## config.mk

```make
export PLATFORM = ihp-sg13g2
export DESIGN_NAME = rs422_tx_byte
export DESIGN_NICKNAME = d
export VERILOG_FILES = /design/src/rtl/rs422_pkg.sv /design/src/rtl/rs422_tx_byte.sv
export SDC_FILE = /design/constraint.sdc
export NUM_CORES = 1
export LEC_CHECK = 0
export BUFFER_PORTS_ARGS = -buffer_cell sg13g2_buf_2
export CAP_MARGIN = 15
export CELL_PAD_IN_SITES_DETAIL_PLACEMENT = 1
export CELL_PAD_IN_SITES_GLOBAL_PLACEMENT = 2
export CORE_MARGIN = 24
export CORE_UTILIZATION = 37
export DETAILED_ROUTE_END_ITERATION = 16
export PLACE_DENSITY_LB_ADDON = 0.1
export SYNTH_ARGS = -nofsm -noshare
export SYNTH_HDL_FRONTEND = slang
export SYNTH_SLANG_ARGS = --single-unit
```

## constraint.sdc

```tcl
create_clock -name clk -period 1 [get_ports clk]
set_input_delay 0.2 -clock clk [delete_from_list [all_inputs] [get_ports clk]]
set_output_delay 0.2 -clock clk [all_outputs]
set_load 0.02 [all_outputs]
```

## src/rtl/rs422_pkg.sv

```systemverilog
// Shared types and constants for the RS422 link blocks: serializer state
// encoding and parity-sense constants.
package rs422_pkg;

  typedef enum logic [2:0] {
    IDLE,
    START,
    DATA,
    PARITY,
    STOP
  } tx_state_t;

  localparam logic PAR_EVEN = 1'b0;
  localparam logic PAR_ODD  = 1'b1;

endpackage

```

## src/rtl/rs422_tx_byte.sv

```systemverilog
// RS422 byte serializer: valid/ready byte in, idle-high LSB-first line out,
// bit timing from the baud counter strobe. Optional parity bit: RS422_TX_PARITY_EN.
import rs422_pkg::*;

module rs422_tx_byte #(
  parameter int DATA_BITS  = 8,
  parameter int STOP_BITS  = 1,
  parameter int PARITY_ODD = 0
) (
  input  logic                 clk,
  input  logic                 rst_n,
  input  logic                 baud_pulse,
  input  logic [DATA_BITS-1:0] tx_data,
  input  logic                 tx_valid,
  output logic                 tx_ready,
  output logic                 baud_sync,
  output logic                 txd,
  output logic                 busy
);

  localparam int CW = $clog2(DATA_BITS + 1);
  localparam logic [CW-1:0] LAST_DATA = CW'(DATA_BITS - 1);
  localparam logic [CW-1:0] LAST_STOP = CW'(STOP_BITS - 1);

  tx_state_t            r_state;
  logic [DATA_BITS-1:0] r_shift;
  logic [CW-1:0]        r_bitCnt;
  logic                 r_txd;
  logic                 r_ready;
  logic                 r_sync;
  logic                 r_busy;
  logic [DATA_BITS-1:0] w_shiftNext;

`ifdef RS422_TX_PARITY_EN
  localparam logic PAR_SENSE = (PARITY_ODD != 0) ? PAR_ODD : PAR_EVEN;
  logic r_parity;
`else
  logic w_unusedParitySense;
  assign w_unusedParitySense = (PARITY_ODD != 0);
`endif

  assign w_shiftNext = r_shift >> 1;

  // The bit counter is cleared on leaving DATA so it can count stop periods too.
  always_ff @(posedge clk) begin
    if (!rst_n) begin
      r_state  <= IDLE;
      r_shift  <= '0;
      r_bitCnt <= '0;
      r_txd    <= 1'b1;
      r_ready  <= 1'b1;
      r_sync   <= 1'b0;
      r_busy   <= 1'b0;
`ifdef RS422_TX_PARITY_EN
      r_parity <= 1'b0;
`endif
    end else begin
      r_sync <= 1'b0;
      case (r_state)
        IDLE: begin
          if (tx_valid && r_ready) begin
            r_shift  <= tx_data;
            r_bitCnt <= '0;
            r_state  <= START;
            r_txd    <= 1'b0;
            r_ready  <= 1'b0;
            r_busy   <= 1'b1;
            r_sync   <= 1'b1;
`ifdef RS422_TX_PARITY_EN
            r_parity <= (^tx_data) ^ PAR_SENSE;
`endif
          end
        end
        START: begin
          if (baud_pulse) begin
            r_state <= DATA;
            r_txd   <= r_shift[0];
          end
        end
        DATA: begin
          if (baud_pulse) begin
            r_shift <= w_shiftNext;
            if (r_bitCnt == LAST_DATA) begin
              r_bitCnt <= '0;
`ifdef RS422_TX_PARITY_EN
              r_state  <= PARITY;
              r_txd    <= r_parity;
`else
              r_state  <= STOP;
              r_txd    <= 1'b1;
`endif
            end else begin
              r_bitCnt <= r_bitCnt + CW'(1);
              r_txd    <= w_shiftNext[0];
            end
          end
        end
`ifdef RS422_TX_PARITY_EN
        PARITY: begin
          if (baud_pulse) begin
            r_state <= STOP;
            r_txd   <= 1'b1;
          end
        end
`endif
        STOP: begin
          if (baud_pulse) begin
            if (r_bitCnt == LAST_STOP) begin
              r_state  <= IDLE;
              r_bitCnt <= '0;
              r_ready  <= 1'b1;
              r_busy   <= 1'b0;
            end else begin
              r_bitCnt <= r_bitCnt + CW'(1);
            end
          end
        end
        default: begin
          r_state <= IDLE;
          r_txd   <= 1'b1;
          r_ready <= 1'b1;
          r_busy  <= 1'b0;
        end
      endcase
    end
  end

  assign tx_ready  = r_ready;
  assign baud_sync = r_sync;
  assign txd       = r_txd;
  assign busy      = r_busy;

endmodule
```

==> results of run 1 <==
cells in the final DEF (no fill, tap or decap):
cell	n
a21oi_1	9
nand2_1	10
nand3_1	9
nor4_2	2
a21oi_2	1
nand3b_1	5
and2_1	3
dfrbpq_1	16
a221oi_1	3
nor3_2	4
buf_8	5
xor2_1	1
nor2_1	18
nor2b_2	1
a22oi_1	2
buf_4	5
xnor2_1	1
or2_1	1
a21o_1	3
dfrbpq_2	3
buf_1	16
nor2b_1	4
nand2b_1	6
inv_1	6
inv_2	1
nor3_1	8
nand2b_2	2
buf_2	19
and3_1	7
tiehi	19
o21ai_1	13
kinds of logic (layout without fill, tap and decap cells):
kind of cell / count (synthesis) / in the layout / share of synthesized area [%]
AOI/OAI and AO/OA: 31 / 31 / 14.63
xor gates and xnor gates: 2 / 2 / 1.338
buffers and inverters: 14 / 52 / 7.358
DFF: 19 / 19 / 42.89
other: 1 / 19 / 0.3345
and+or+nand+nor: 80 / 80 / 33.45
state kept, by name (all words and copies together), names as in the netlist:
| register | flops |
|---|---|
| baud_sync | 1 |
| busy | 1 |
| r_bitCnt | 4 |
| r_shift | 8 |
| r_state | 3 |
| tx_ready | 1 |
| txd | 1 |
metrics by stage:
step	TNS, ns	hold slack [ns]
floorplan	0	0.2779
global placement	0	0.2965
detailed placement	-0.1457	0.2971
CTS	0	0.2051
global route	-0.04921	0.2033
finish	0	0.2102
cell usage after synthesis, drive strengths merged:
| master | n |
|---|---|
| xnor2 | 1 |
| a21o | 3 |
| a21oi | 10 |
| tiehi | 1 |
| inv | 6 |
| dfrbpq | 19 |
| nand3b | 5 |
| nand3 | 9 |
| and3 | 7 |
| nand2 | 10 |
| nand2b | 8 |
| a221oi | 3 |
| buf | 8 |
| nor3 | 12 |
| nor2 | 18 |
| and2 | 3 |
| a22oi | 2 |
| or2 | 1 |
| o21ai | 13 |
| xor2 | 1 |
| nor2b | 5 |
| nor4 | 2 |
cell type report:
type / instances / area (um2)
fill: 407 / 2754
multi-input combinational: 113 / 1134
sequential: 19 / 936.2
timing repair buffer: 40 / 406.4
tie: 19 / 137.9
clock buffer: 5 / 72.58
inverter: 6 / 34.47
clock inverter: 1 / 5.443
repair_timing:
| item | 4_1_cts | 5_1_grt |
|---|---|---|
| gates resized for setup | 2 | 14 |
| setup endpoints to repair | 12 | 15 |
| setup buffers | 1 | 3 |
| pin swaps | 1 | 7 |
worst max-delay path, stage by stage, from the launching register on:
cell and delay, ns:
dfrbpq_2 0.21, buf_1 0.09, nand2b_1 0.09, a221oi_1 0.15, buf_2 0.12, nor2b_1 0.10
o21ai_1 0.07
power by group:
group	switching, uW	internal, uW
sequential	30.2	1120
combinational	200	181
clock	182	187
worst min-delay path by stage:
stage                       startpoint                       to  slack, ns  cells past startpoint
4_1_cts                     tx_data[7]  r_shift[7]$_SDFFE_PN0P_       0.21                      3
3_5_place_dp   r_shift[7]$_SDFFE_PN0P_  r_shift[7]$_SDFFE_PN0P_       0.30                      2
5_1_grt                     tx_data[7]  r_shift[7]$_SDFFE_PN0P_       0.20                      3
2_1_floorplan  r_shift[7]$_SDFFE_PN0P_  r_shift[7]$_SDFFE_PN0P_       0.28                      2
3_3_place_gp   r_shift[7]$_SDFFE_PN0P_  r_shift[7]$_SDFFE_PN0P_       0.30                      2
6_report                    tx_data[7]  r_shift[7]$_SDFFE_PN0P_       0.21                      3
per-layer routing:
metal | track usage (%) | up-vias | routed length, um
Metal1 | - | 618 | -
Metal2 | 11.77 | 514 | 2851
Metal3 | 6.290 | 14 | 1954
Metal4 | 0 | 0 | 61
Metal5 | 0 | - | 0
==> flow_metrics.env, run 1 <==
export IMPL_ys_warn_count=1
export IMPL_grt_util_all_layers_pct=4.354
export IMPL_netlist_instances=147
export IMPL_place_ws_ns=-0.02398
export IMPL_grt_max_degree=9
export IMPL_fp_dieH_um=124.6
export IMPL_hpwl_um=3773
export IMPL_ir_drop_mv=4.172
export IMPL_tightest_slew_ns=0.1903
export IMPL_drv_fanout=0
export IMPL_rr_worst_depth=6
export IMPL_ctsHtreeMaxLevel=2
export IMPL_final_core_util_pct=49.75
export IMPL_syn_avg_cell_area_um2=14.76
export IMPL_cts_path_max_buffers=2
export IMPL_crit_path_end_kind="flop"
export IMPL_r2r_end="r_bitCnt[3]$_SDFFE_PN0P_"
export IMPL_instances_no_fill=203
export IMPL_power_uw=1904
export IMPL_cp_max_fo=5
export IMPL_io_pins=16
export IMPL_hold_viol_final=0
export IMPL_drt_iter0_markers=77
export IMPL_ys_types=28
export IMPL_post_route_drc_count=0
export IMPL_finalSetupViolations=0
export IMPL_grt_pass1_wl_um=7596
export IMPL_cts_tree="built"
export IMPL_grt_antenna_before_repair=0
export IMPL_cp_start_kind="flop"
export IMPL_hp_class="input port to flop"
export IMPL_grt_pass1_vias=1220
export IMPL_maxCapViolations=0
export IMPL_startpoint="r_state[1]$_SDFFE_PN0P_"
export IMPL_endpoint="r_bitCnt[3]$_SDFFE_PN0P_"
export IMPL_path_clk_slew_ns=0.04
export IMPL_num_antenna_cells=0
export IMPL_chipWidth_um=124.6
export IMPL_synth_area_leaders="dfrbpq_1, nor2_1, o21ai_1"
export IMPL_dpl_cell_area_um2=2513
export IMPL_leakage_uw=0.1626
export IMPL_dp_cells=193
export IMPL_final_max_slew_viol_count=0
export IMPL_period_needed_ns=0.9505
export IMPL_clock_latency_ns=0.19
export IMPL_grt_setup_unrepaired="true"
export IMPL_synth_top_cell_area_share_pct=42.89
export IMPL_grt_overflow=0
export IMPL_cp_required_ns=1.07
export IMPL_ys_seq_area_share_pct=42.89
export IMPL_viasPerCell=5.645
export IMPL_criticalPathCategory="flop to flop"
export IMPL_status="finished, final reports clean"
export IMPL_fp_coreArea_um2=5481
export IMPL_ctsHoldBuffers=0
export IMPL_post_route_period_util_pct=95.05
export IMPL_drive_gt1_share_pct=21.18
export IMPL_yosys_area_top_type="dfrbpq_1"
export IMPL_place_congestion=0.4845
export IMPL_fin_area_um2=2727
export IMPL_port_buffers=15
export IMPL_fin_worst_skew_ns=0.004170
export IMPL_max_slew_margin_pct=92.41
export IMPL_critPathArrivalTime_ns=1.02
export IMPL_fmax_mhz=1052
export IMPL_reg2reg_from="r_state[1]$_SDFFE_PN0P_"
export IMPL_clkSinkCount=19
export IMPL_cts_root_buf="buf_4"
export IMPL_drt_wl_total_um=4868
export IMPL_wire_per_inst_um=23.98
export IMPL_firstDrtPassIters=4
export IMPL_numCtsBuffers=5
export IMPL_setup_slack_ns=0.04953
export IMPL_start_util_pct=39.59
export IMPL_taps=0
export IMPL_drt_antenna_violating_nets=0
export IMPL_rows=19
export IMPL_via_count=1146
export IMPL_p_per_area_nw_per_um2=698.2
export IMPL_layout_nets=216
export IMPL_syn_cell_area_um2=2170
export IMPL_area_delta_synth_final_pct=25.67
export IMPL_ys_ff_latch=19
export IMPL_r2r_slack_ns=0.05
export IMPL_dieArea_um2=15520
No activity file was read; power rests on OpenSTA's default activity.
==> run 2, diff against run 1 <==
Settings changed: CORE_UTILIZATION 37 to 30, GPL_TIMING_DRIVEN set to 0.
==> flow_metrics.env, run 2 (synthesis results as in run 1) <==
export IMPL_cts_path_max_buffers=2
export IMPL_ir_drop_mv=2.252
export IMPL_cp_required_ns=1.08
export IMPL_layout_nets=216
export IMPL_maxCapViolations=0
export IMPL_startpoint="r_state[1]$_SDFFE_PN0P_"
export IMPL_fin_worst_skew_ns=0.003919
export IMPL_final_core_util_pct=42.29
export IMPL_start_util_pct=32.18
export IMPL_layout_cells_most_common="buf_2"
export IMPL_firstDrtPassIters=4
export IMPL_hp_class="input port to flop"
export IMPL_clock_latency_ns=0.19
export IMPL_rr_worst_depth=6
export IMPL_largest_register_ffs=8
export IMPL_num_fill_cells=507
export IMPL_drt_antenna_violating_nets=0
export IMPL_status="complete, but fails checks"
export IMPL_min_path_cells=3
export IMPL_io_pins=16
export IMPL_period_needed_ns=1.065
export IMPL_grt_max_degree=9
export IMPL_fp_coreArea_um2=6744
export IMPL_num_antenna_cells=0
export IMPL_chipWidth_um=133.1
export IMPL_numCtsBuffers=5
export IMPL_cp_start_kind="flop"
export IMPL_drive_gt1_share_pct=28.08
export IMPL_hold_start="tx_data[7]"
export IMPL_tightest_slew_ns=0.1942
export IMPL_drt_wl_total_um=5254
export IMPL_grt_antenna_before_repair=0
export IMPL_p_per_area_nw_per_um2=699.1
export IMPL_area_delta_synth_final_pct=31.44
export IMPL_place_ws_ns=-0.2592
export IMPL_rows=21
export IMPL_wire_per_inst_um=25.88
export IMPL_crit_path_end_kind="flop"
export IMPL_finalSetupViolations=11
export IMPL_fp_dieH_um=133.1
export IMPL_setup_slack_ns=-0.06540
export IMPL_post_route_period_util_pct=106.5
export IMPL_grt_util_all_layers_pct=4.135
export IMPL_critPathArrivalTime_ns=1.14
export IMPL_violations="negative setup slack"
export IMPL_final_cell_mix="buf_2, tiehi, dfrbpq_1, nor2_1, o21ai_1"
export IMPL_grt_pass1_vias=1178
export IMPL_final_max_slew_viol_count=0
export IMPL_criticalPathCategory="flop to flop"
export IMPL_path_clk_slew_ns=0.04
export IMPL_largestRegisters="r_shift x8, r_bitCnt x4, r_state x3"
export IMPL_leakage_uw=0.2356
export IMPL_viasPerCell=5.631
export IMPL_drt_iter0_markers=39
export IMPL_max_slew_margin_pct=92.26
export IMPL_drv_fanout=0
export IMPL_cts_tree="built"
export IMPL_post_route_drc_count=0
export IMPL_cts_root_buf="buf_4"
export IMPL_hpwl_um=3734
export IMPL_reg2reg_from="r_state[1]$_SDFFE_PN0P_"
export IMPL_hold_viol_final=0
export IMPL_port_buffers=15
export IMPL_ctsHtreeMaxLevel=2
export IMPL_via_count=1143
export IMPL_dieArea_um2=17700
export IMPL_dp_cells=188
export IMPL_ctsHoldBuffers=0
export IMPL_clkSinkCount=19
export IMPL_grt_pass1_wl_um=7869
export IMPL_place_congestion=0.4645
export IMPL_grt_setup_unrepaired="true"
export IMPL_grt_overflow=0
export IMPL_cp_max_fo=6
export IMPL_taps=0
export IMPL_fmax_mhz=938.6
export IMPL_regMostFlops="r_shift"
export IMPL_instances_no_fill=203
-- run 2: routing by layer --
layer	GRT usage, %	wire length, um	part of all wire, %
Metal5	0	3	0.057
Metal4	0	78	1.5
Metal3	6.402	2104	40
Metal2	10.63	3068	58
-- run 2: cell type report --
| class | count | area, um2 | share of cell area (%) |
|---|---|---|---|
| multi-input combinational | 113 | 1139 | 39.95 |
| tie | 19 | 137.9 | 4.835 |
| clock inverter | 1 | 5.443 | 0.1908 |
| timing repair buffer | 32 | 401.0 | 14.06 |
| sequential | 19 | 936.2 | 32.82 |
| clock buffer | 5 | 72.58 | 2.545 |
| buffer | 8 | 125.2 | 4.389 |
| inverter | 6 | 34.47 | 1.209 |
-- run 2: power by group --
group | switching (uW) | internal (uW)
clock network | 191 | 187
logic | 223 | 238
registers | 31.5 | 1120
total | 446 | 1550
-- run 2: final timing paths --
check / to / slack, ns
min: r_shift[7]$_SDFFE_PN0P_ / 0.20
max reg2reg: r_shift[1]$_SDFFE_PN0P_ / -0.07
max: r_shift[1]$_SDFFE_PN0P_ / -0.07
min reg2reg: r_shift[5]$_SDFFE_PN0P_ / 0.31
-- run 2: worst max-delay path, cell delays in order, from the launching register on --
cell	delay, ns
dfrbpq_2	0.22
nand3b_1	0.22
a21oi_2	0.13
buf_1	0.12
buf_8	0.09
and3_1	0.12
nor3_2	0.04
-- run 2: per-stage QoR --
| stage | instance area (um2) | setup TNS [ns] | hold slack (ns) | power [uW] |
|---|---|---|---|---|
| floorplan | 2301 | 0 | 0.2779 | 1391 |
| global placement | 2437 | -0.3797 | 0.2968 | 1489 |
| detailed placement | 2495 | -2.523 | 0.3040 | 1510 |
| CTS | 2687 | -0.008331 | 0.1927 | 1935 |
| global route | 2852 | -0.8384 | 0.1990 | 2107 |
| finish | 2852 | -0.4008 | 0.1958 | 1994 |
-- run 2: repair_timing --
item | CTS | global route
setup buffers | 8 | 1
setup endpoints to repair | 15 | 17
resized for setup | 14 | 23
pin swaps | 9 | 15
hold endpoints to repair | 0 | 0
==> run 3, diff against run 2 <==
Settings changed: CELL_PAD_IN_SITES_DETAIL_PLACEMENT 1 to unset, CELL_PAD_IN_SITES_GLOBAL_PLACEMENT 2 to unset, PLACE_DENSITY_LB_ADDON 0.1 to unset.
==> flow_metrics.env, run 3 (synthesis results as in run 1) <==
export IMPL_status="complete, but fails checks"
export IMPL_violations="negative setup slack"
export IMPL_cts_tree="built"
export IMPL_drt_iter0_markers=77
export IMPL_port_buffers=15
export IMPL_grt_max_degree=9
export IMPL_switching_power_uw=420.5
export IMPL_chipWidth_um=133.1
export IMPL_maxCapViolations=0
export IMPL_layout_cells_most_common="buf_2"
export IMPL_setup_slack_ns=-0.03462
export IMPL_grt_pass1_wl_um=6940
export IMPL_largest_register_ffs=8
export IMPL_rows=21
export IMPL_fmax_mhz=966.5
export IMPL_regMostFlops="r_shift"
export IMPL_p_int_uw=1535
export IMPL_firstDrtPassIters=4
export IMPL_rr_worst_depth=6
export IMPL_via_count=1167
export IMPL_critPathArrivalTime_ns=1.09
export IMPL_clkPwrFrac_pct=18.8
export IMPL_p_per_area_nw_per_um2=688.0
export IMPL_cp_required_ns=1.05
export IMPL_criticalPathCategory="flop to flop"
export IMPL_grt_setup_unrepaired="true"
export IMPL_wire_per_inst_um=22.23
export IMPL_fp_coreArea_um2=6744
export IMPL_ctsHtreeMaxLevel=2
export IMPL_p_sw_share_pct=21.50
export IMPL_crit_path_end_kind="flop"
export IMPL_grt_util_all_layers_pct=3.566
export IMPL_num_antenna_cells=0
export IMPL_num_fill_cells=442
export IMPL_taps=0
export IMPL_tightest_slew_ns=0.2036
export IMPL_post_route_drc_count=0
export IMPL_cp_start_kind="flop"
export IMPL_drive_gt1_share_pct=26.83
export IMPL_grt_pass1_vias=1144
export IMPL_finalSetupViolations=11
export IMPL_viasPerCell=5.693
export IMPL_hpwl_um=3264
export IMPL_leakage_uw=0.2541
export IMPL_drv_fanout=0
export IMPL_fp_dieH_um=133.1
export IMPL_cts_path_max_buffers=2
export IMPL_dieArea_um2=17700
export IMPL_min_path_cells=3
export IMPL_path_clk_slew_ns=0.04
export IMPL_clkSinkCount=19
export IMPL_pwr_share_comb_pct=22.1
export IMPL_place_congestion=0.4688
export IMPL_clock_latency_ns=0.19
export IMPL_ir_drop_mv=9.575
export IMPL_place_ws_ns=-0.2179
export IMPL_start_util_pct=32.18
export IMPL_cts_root_buf="buf_4"
export IMPL_grt_antenna_before_repair=0
export IMPL_numCtsBuffers=5
export IMPL_hp_class="input port to flop"
export IMPL_drt_wl_total_um=4557
export IMPL_period_needed_ns=1.035
export IMPL_fin_tns_setup_ns=-0.1719
export IMPL_largestRegisters="r_shift x8, r_bitCnt x4, r_state x3"
export IMPL_area_delta_synth_final_pct=31.02
export IMPL_post_route_period_util_pct=103.5
export IMPL_final_cell_mix="buf_2, tiehi, nor2_1, dfrbpq_1, o21ai_1"
export IMPL_drt_antenna_violating_nets=0
export IMPL_final_max_slew_viol_count=0
export IMPL_grt_overflow=0
export IMPL_io_pins=16
export IMPL_cp_max_fo=8
export IMPL_fin_worst_skew_ns=0.007799
export IMPL_hold_viol_final=0
export IMPL_max_slew_margin_pct=91.88
export IMPL_layout_nets=218
export IMPL_p_seq_share_pct=59.1
==> run 3: changes by cell type in the layout (fill, tap and decap cells not counted), moves of 2 or more <==
cell | previous run | this run
nor2_1 | 15 | 18
buf_2 | 21 | 23
buf_8 | 8 | 6
nor2_2 | 3 | 0
==> run 3: metal layers <==
| metal | global-route usage, % | wire [um] |
|---|---|---|
| Metal5 | 0 | 0 |
| Metal3 | 5.539 | 1930 |
| Metal4 | 0.1044 | 120 |
| Metal2 | 9.034 | 2506 |
==> run 3: final timing paths <==
check	from	to	slack (ns)
max	r_state[1]$_SDFFE_PN0P_	r_bitCnt[3]$_SDFFE_PN0P_	-0.03
min	rst_n	r_state[2]$_SDFFE_PN0P_	0.21
max reg2reg	r_state[1]$_SDFFE_PN0P_	r_bitCnt[3]$_SDFFE_PN0P_	-0.03
min reg2reg	r_shift[7]$_SDFFE_PN0P_	r_shift[7]$_SDFFE_PN0P_	0.31
==> run 3: layout make-up <==
type | count | area [um2] | area share (%)
Buffer | 8 | 125.2 | 4.403
Clock buffer | 5 | 72.58 | 2.553
Clock inverter | 1 | 5.443 | 0.1914
Inverter | 6 | 34.47 | 1.213
Multi-Input combinational cell | 113 | 1138 | 40.01
Sequential cell | 19 | 936.2 | 32.93
Tie cell | 19 | 137.9 | 4.850
Timing Repair Buffer | 34 | 393.7 | 13.85
==> run 3: power by group through the flow <==
stage                     Combinational (uW)  Sequential [uW]  Clock [uW]
after floorplan                          222             1170           0
after global placement                   320             1160           0
after detailed placement                 332             1160           0
after CTS                                361             1150         384
after global routing                     474             1160         421
final                                    432             1160         369
==> run 3: critical path: stages, from the launching register on <==
cell and delay (ns):
dfrbpq_2 0.24, nand2b_1 0.08, buf_2 0.10, buf_2 0.12
a221oi_1 0.20, nor2b_2 0.05, o21ai_1 0.10
==> run 3: through the flow <==
| stage | total power (uW) | hold slack, ns | util [%] | instances | area, um2 |
|---|---|---|---|---|---|
| 2_1_floorplan | 1391 | 0.2779 | - | 165 | 2301 |
| 5_1_grt | 2055 | 0.2123 | 42.16 | 205 | 2843 |
| 4_1_cts | 1899 | 0.2035 | 39.49 | 201 | 2664 |
| 3_3_place_gp | 1484 | 0.2961 | 36.13 | 180 | 2437 |
| 3_5_place_dp | 1497 | 0.3034 | 36.99 | 188 | 2495 |
| 6_report | 1956 | 0.2097 | 42.16 | 205 | 2843 |
==> run 3: timing repair <==
action / CTS / global route
setup endpoints to repair: 15 / 18
pin swaps: 7 / 10
hold buffers: 0 / 0
hold endpoints to repair: 0 / 0
setup buffers: 7 / 5
cloned: 0 / 0
gates resized for setup: 11 / 20
